`src/rtl/mem_access_pkg.sv`:
```
// Shared types for the load/store front end: size encodings, FSM states and
// the alignment helpers used by mem_access_unit.
package mem_access_pkg;

  localparam logic [1:0] SZ_BYTE = 2'b00;
  localparam logic [1:0] SZ_HALF = 2'b01;
  localparam logic [1:0] SZ_WORD = 2'b10;
  localparam logic [1:0] SZ_RSVD = 2'b11;

  typedef enum logic [2:0] {
    ST_IDLE,
    ST_LOAD,
    ST_RMW_READ,
    ST_WRITE,
    ST_DONE
  } state_t;

  function automatic logic misaligned(input logic [1:0] sz, input logic [1:0] off);
    logic m;
    case (sz)
      SZ_BYTE: m = 1'b0;
      SZ_HALF: m = off[0];
      SZ_WORD: m = (off != 2'b00);
      default: m = 1'b1;
    endcase
    return m;
  endfunction

  // Offending low address bits are dropped so the access lands on its natural boundary.
  function automatic logic [1:0] align_off(input logic [1:0] sz, input logic [1:0] off);
    logic [1:0] o;
    case (sz)
      SZ_BYTE: o = off;
      SZ_HALF: o = {off[1], 1'b0};
      default: o = 2'b00;
    endcase
    return o;
  endfunction

endpackage

```
`src/rtl/mem_lane_merge.sv`:
```
// Combinational big-endian lane logic: merges store data into a memory word
// and extracts/extends load data from it.
module mem_lane_merge
  import mem_access_pkg::*;
(
  input  logic [1:0]  size,
  input  logic [1:0]  off,
  input  logic        sext,
  input  logic [31:0] old_word,
  input  logic [31:0] wdata,
  output logic [31:0] merged,
  output logic [31:0] ext
);

  logic [4:0]  bshift;
  logic [4:0]  hshift;
  logic [7:0]  bval;
  logic [15:0] hval;

  // Offset 0 is the most significant lane.
  assign bshift = {~off, 3'b000};
  assign hshift = {~off[1], 4'b0000};

  always_comb begin
    merged = old_word;
    ext    = old_word;
    bval   = old_word[bshift +: 8];
    hval   = old_word[hshift +: 16];
    case (size)
      SZ_BYTE: begin
        merged[bshift +: 8] = wdata[7:0];
        ext = {{24{sext & bval[7]}}, bval};
      end
      SZ_HALF: begin
        merged[hshift +: 16] = wdata[15:0];
        ext = {{16{sext & hval[15]}}, hval};
      end
      default: begin
        merged = wdata;
        ext    = old_word;
      end
    endcase
  end

endmodule

```
`src/rtl/mem_access_unit.sv`:
```
// Load/store front end for the word-wide Memory block: byte/half/word access,
// read-modify-write sub-word stores, sign/zero-extended sub-word loads.
// Optional misalignment trap: define MEM_ACCESS_MISALIGN_TRAP_EN.
module mem_access_unit
  import mem_access_pkg::*;
#(
  parameter int ADDR_W = 32,
  parameter int DATA_W = 32
) (
  input  logic              clk,
  input  logic              rst_n,
  input  logic              req,
  input  logic              we,
  input  logic [1:0]        size,
  input  logic              signExt,
  input  logic [ADDR_W-1:0] addr,
  input  logic [DATA_W-1:0] wdata,
  output logic [DATA_W-1:0] rdata,
  output logic              ready,
  output logic              err,
  output logic              busy,
  output logic [ADDR_W-1:0] memAddress,
  output logic [DATA_W-1:0] memWriteData,
  output logic              memWriteEnable,
  input  logic [DATA_W-1:0] memReadData
);

  state_t            state_q, state_d;
  logic [DATA_W-1:0] rdata_q, rdata_d;
  logic              ready_q, ready_d;
  logic              err_q, err_d;
  logic              busy_q, busy_d;
  logic [ADDR_W-1:0] mem_addr_q, mem_addr_d;
  logic [DATA_W-1:0] mem_wdata_q, mem_wdata_d;
  logic              mem_we_q, mem_we_d;
  logic [1:0]        off_q, off_d;
  logic [1:0]        size_q, size_d;
  logic [DATA_W-1:0] wdata_q, wdata_d;
  logic              sext_q, sext_d;
  logic              trap;
  logic [1:0]        req_size;
  logic [DATA_W-1:0] merged;
  logic [DATA_W-1:0] ext;

  mem_lane_merge u_lane (
    .size     (size_q),
    .off      (off_q),
    .sext     (sext_q),
    .old_word (memReadData),
    .wdata    (wdata_q),
    .merged   (merged),
    .ext      (ext)
  );

`ifdef MEM_ACCESS_MISALIGN_TRAP_EN
  assign trap = misaligned(size, addr[1:0]);
`else
  assign trap = 1'b0;
`endif

  assign req_size = (size == SZ_RSVD) ? SZ_WORD : size;

  always_comb begin
    state_d     = state_q;
    rdata_d     = rdata_q;
    ready_d     = 1'b0;
    err_d       = 1'b0;
    mem_addr_d  = mem_addr_q;
    mem_wdata_d = mem_wdata_q;
    mem_we_d    = 1'b0;
    off_d       = off_q;
    size_d      = size_q;
    wdata_d     = wdata_q;
    sext_d      = sext_q;
    case (state_q)
      ST_IDLE: begin
        if (req) begin
          off_d      = align_off(req_size, addr[1:0]);
          size_d     = req_size;
          wdata_d    = wdata;
          sext_d     = signExt;
          mem_addr_d = {2'b00, addr[ADDR_W-1:2]};
          rdata_d    = '0;
          if (trap) begin
            state_d = ST_DONE;
            ready_d = 1'b1;
            err_d   = 1'b1;
          end else if (!we) begin
            state_d = ST_LOAD;
          end else if (req_size == SZ_WORD) begin
            state_d     = ST_WRITE;
            mem_wdata_d = wdata;
            mem_we_d    = 1'b1;
          end else begin
            state_d = ST_RMW_READ;
          end
        end
      end
      ST_LOAD: begin
        rdata_d = ext;
        ready_d = 1'b1;
        state_d = ST_DONE;
      end
      ST_RMW_READ: begin
        mem_wdata_d = merged;
        mem_we_d    = 1'b1;
        state_d     = ST_WRITE;
      end
      ST_WRITE: begin
        ready_d = 1'b1;
        state_d = ST_DONE;
      end
      default: state_d = ST_IDLE;
    endcase
    busy_d = (state_d != ST_IDLE);
  end

  // Write enable is high exactly while the state is WRITE, so async reset kills it.
  always_ff @(posedge clk or negedge rst_n) begin
    if (!rst_n) begin
      state_q     <= ST_IDLE;
      rdata_q     <= '0;
      ready_q     <= 1'b0;
      err_q       <= 1'b0;
      busy_q      <= 1'b0;
      mem_addr_q  <= '0;
      mem_wdata_q <= '0;
      mem_we_q    <= 1'b0;
      off_q       <= 2'b00;
      size_q      <= SZ_BYTE;
      wdata_q     <= '0;
      sext_q      <= 1'b0;
    end else begin
      state_q     <= state_d;
      rdata_q     <= rdata_d;
      ready_q     <= ready_d;
      err_q       <= err_d;
      busy_q      <= busy_d;
      mem_addr_q  <= mem_addr_d;
      mem_wdata_q <= mem_wdata_d;
      mem_we_q    <= mem_we_d;
      off_q       <= off_d;
      size_q      <= size_d;
      wdata_q     <= wdata_d;
      sext_q      <= sext_d;
    end
  end

  assign rdata          = rdata_q;
  assign ready          = ready_q;
  assign err            = err_q;
  assign busy           = busy_q;
  assign memAddress     = mem_addr_q;
  assign memWriteData   = mem_wdata_q;
  assign memWriteEnable = mem_we_q;

endmodule

```
`config.mk`:
```
export PLATFORM = asap7
export DESIGN_NAME = mem_access_unit
export DESIGN_NICKNAME = d
export VERILOG_FILES = /design/src/rtl/mem_access_pkg.sv /design/src/rtl/mem_lane_merge.sv /design/src/rtl/mem_access_unit.sv
export SDC_FILE = /design/constraint.sdc
export NUM_CORES = 1
export LEC_CHECK = 0
export BUFFER_PORTS_ARGS = -buffer_cell BUFx2_ASAP7_75t_R
export CAP_MARGIN = 5
export CORE_MARGIN = 0.75
export CORE_UTILIZATION = 51
export CORNER = BC
export CTS_BUF_LIST = BUFx8_ASAP7_75t_R
export CTS_CLUSTER_DIAMETER = 30
export DETAILED_ROUTE_END_ITERATION = 8
export PLACE_DENSITY = 0.83
export RECOVER_POWER = 50
export SLEW_MARGIN = 10
export SYNTH_ARGS = -nofsm -noshare
export SYNTH_HDL_FRONTEND = slang
export SYNTH_SLANG_ARGS = --single-unit
```
`constraint.sdc`:
```
# times in ps, capacitances in fF
create_clock -name clk -period 190 [get_ports clk]
set_clock_uncertainty 10 [all_clocks]
set_input_delay 38 -clock clk [delete_from_list [all_inputs] [get_ports clk]]
set_output_delay 38 -clock clk [all_outputs]
set_load 1 [all_outputs]
```
==> results.sh <==
export IMPL_synth_seq_area_share_pct=47.2
export IMPL_power_leakage_nw=73.7
export IMPL_setup_violations=57
export IMPL_clock_sinks=136
export IMPL_rsz0062_at_grt="yes"
export IMPL_path_max_fanout=13
export IMPL_path_clk_slew_ps=13
export IMPL_grt_first_pass_wirelength_um=4310
export IMPL_worst_setup_path_start_kind="flip-flop"
export IMPL_drt_initial_drc_count=270
export IMPL_netlist_area_um2=109
export IMPL_cts_htree_levels=4
export IMPL_chipHeight_um=16.1
export IMPL_worstHoldPathType="in -> reg"
export IMPL_fp_dieW_um=16.1
export IMPL_drive_above_1_share_pct=42.3
export IMPL_final_period_utilization_pct=105
export IMPL_dp_slack_ps=-5.78
export IMPL_core_area_um2=213
export IMPL_worstPathRequired_ps=212
export IMPL_ys_warn_count=1
export IMPL_overflow=0
export IMPL_clk_latency_ps=47
export IMPL_row_count=54
export IMPL_start_util_pct=51.2
export IMPL_gp_congestion=0.619
export IMPL_worst_slew_pin_slew_ps=109
export IMPL_ant_nets=0
export IMPL_first_global_vias=8483
export IMPL_wl_per_cell_um=2.07
export IMPL_first_pass_iters=4
export IMPL_synth_cells=797
export IMPL_slew_headroom_pct=65.8
export IMPL_violations="setup timing"
export IMPL_grt_usage_pct=12.9
export IMPL_postSynthAreaPerCell_um2=0.137
export IMPL_p_total_mw=6.90
export IMPL_drc_errors=0
export IMPL_ys_ff_latch=136
export IMPL_fin_setup_tns_ps=-355
export IMPL_vdd_drop_max_v=0.0131
export IMPL_design_area_um2=146
export IMPL_status="complete, but fails checks"
export IMPL_io_pins=203
export IMPL_hold_viol_final=0
export IMPL_criticalPathCategory="reg -> reg"
export IMPL_period_minus_slack_ps=200
export IMPL_numCtsBuffers=17
export IMPL_root_buffer="BUFx8"
export IMPL_diodes=0
export IMPL_max_cap_violations=0
export IMPL_vias=9342
export IMPL_post_dp_cell_area_um2=137
export IMPL_power_density_mw_per_mm2=47400
export IMPL_drv_slew=0
export IMPL_max_freq_mhz=4990
export IMPL_die_area_um2=261
export IMPL_viasPerCell=6.93
export IMPL_ys_types=34
export IMPL_finalWirelength_um=2800
export IMPL_hpwl_um=2110
export IMPL_port_buffers=199
export IMPL_worstPathArrival_ps=223
export IMPL_area_delta_synth_final_pct=33.2
export IMPL_fin_nets=1331
export IMPL_critPathCaptureType="flip-flop"
export IMPL_cts_tree="built"
export IMPL_final_setup_worst_slack_ps=-10.2
export IMPL_grt_max_degree=31
export IMPL_cts_path_max_buffers=2
-- stage by stage --
stage | std cells | hold slack, ps | utilization, %
floorplan | 934 | 11.1 | -
global placement | 1263 | 28.7 | 64.3
detailed placement | 1263 | 28.4 | 64.3
CTS | 1339 | 0.0129 | 67.8
global route | 1349 | 0.261 | 68.2
finish | 1349 | 2.04 | 68.2
-- worst paths after layout --
path	start	endpoint	slack (ps)	cells after the start
setup / recovery	off_q[1]	memWriteData[6]	-10	7
hold / removal	memReadData[23]	rdata[23]	2	2
setup reg to reg	off_q[1]	memWriteData[6]	-10	7
hold reg to reg	memWriteData[9]	memWriteData[9]	29	1
max in group asynchronous	rst_n	wdata_q[10]	62	4
min in group asynchronous	rst_n	memWriteData[3]	17	3
-- state kept, by name, summed over array words and instances, names as in the netlist, 2 cells and up --
name / cells
memAddress: 30
memWriteData: 32
off_q: 2
rdata: 32
size_q: 2
state_q: 2
wdata_q: 32
-- worst max-delay path: stages (launching register included) --
cell and delay [ps]:
DFFASRHQNx1 46, BUFx6f 21, BUFx6f 18, OR3x1 21, OA21x2 13, OA222x2 22, OA211x2 23, AOI21x1 9
-- synthesized netlist by cell type (all sizes together) --
cell,number,area share (%)
AND4,2,0.19
AO32,11,1.2
OR2,22,1.8
BUF,62,4.6
NOR2,38,3.0
AND3,10,0.81
OA22,8,1.1
INV,134,5.4
OAI22,10,1.3
AOI211,3,0.48
AO22,9,1.1
OA211,40,4.3
AOI21,7,0.75
AO222,6,0.96
OA222,1,0.16
AND2,49,4.0
OR4,9,0.84
AO221,21,2.8
AO21,131,10
TIEHI,1,0.040
OA21,17,1.6
OR3,21,1.7
NAND2,33,2.7
TIELO,1,0.040
OAI21,15,1.6
DFFASRHQN,136,47
-- per-layer routing --
| metal | global-route usage [%] | wire, um | vias to the layer above |
|---|---|---|---|
| M6 | 0 | 0 | 0 |
| M3 | 24.5 | 1310 | 935 |
| M7 | 0 | 0 | - |
| M5 | 3.52 | 99 | 0 |
| M1 | - | - | 3414 |
| M2 | 29.9 | 892 | 4862 |
| M4 | 5.60 | 496 | 131 |
-- layout by cell type (no fill, tap or decap), types with 18 or more instances in the layout --
master / synthesis / layout
BUFx2: 44 / 249
DFFASRHQNx1: 136 / 136
TIEHIx1: 1 / 136
INVx1: 130 / 132
AO21x1: 130 / 128
BUFx3: 14 / 58
AND2x2: 48 / 47
OA211x2: 40 / 40
NOR2x1: 38 / 38
NAND2x1: 32 / 30
BUFx6f: 4 / 25
OR2x2: 22 / 22
AO221x1: 21 / 21
OR3x1: 21 / 20
BUFx8: 0 / 18
-- what timing repair did --
action / 4_1_cts / 5_1_grt
endpoints found under the hold margin: 71 / 5
setup buffers: 2 / 5
endpoints found under the setup margin: 50 / 86
hold buffers: 40 / 2
cloned: 2 / 3
pin swaps: 3 / 18
resized for setup: 5 / 11
-- power breakdown --
group,leakage [nW],total (mW),internal (mW),switching (mW)
Clock,3.42,0.900,0.459,0.440
Combinational,54.9,3.91,2.03,1.88
Sequential,15.4,2.09,1.79,0.296
-- area by class of cell --
| type | instances | area, um2 |
|---|---|---|
| clock buffers | 18 | 3.15 |
| clock inverters | 14 | 1.02 |
| fillers | 1053 | 67.8 |
| inverters | 134 | 5.95 |
| multi-input cells | 463 | 47.1 |
| flip-flops and latches | 136 | 51.6 |
| well taps | 108 | 3.15 |
| tie cells | 139 | 6.08 |
| repair buffers | 337 | 27.6 |
-- logic make-up after synthesis --
| group | after synthesis | synth area share, % |
|---|---|---|
| other | 2 | 0.0800 |
| buffers and inverters | 196 | 10.0 |
| and+or+nand+nor | 184 | 15.0 |
| DFF | 136 | 47.2 |
| AOI/OAI and AO/OA | 279 | 27.8 |
(Power assumes the default switching activity.)
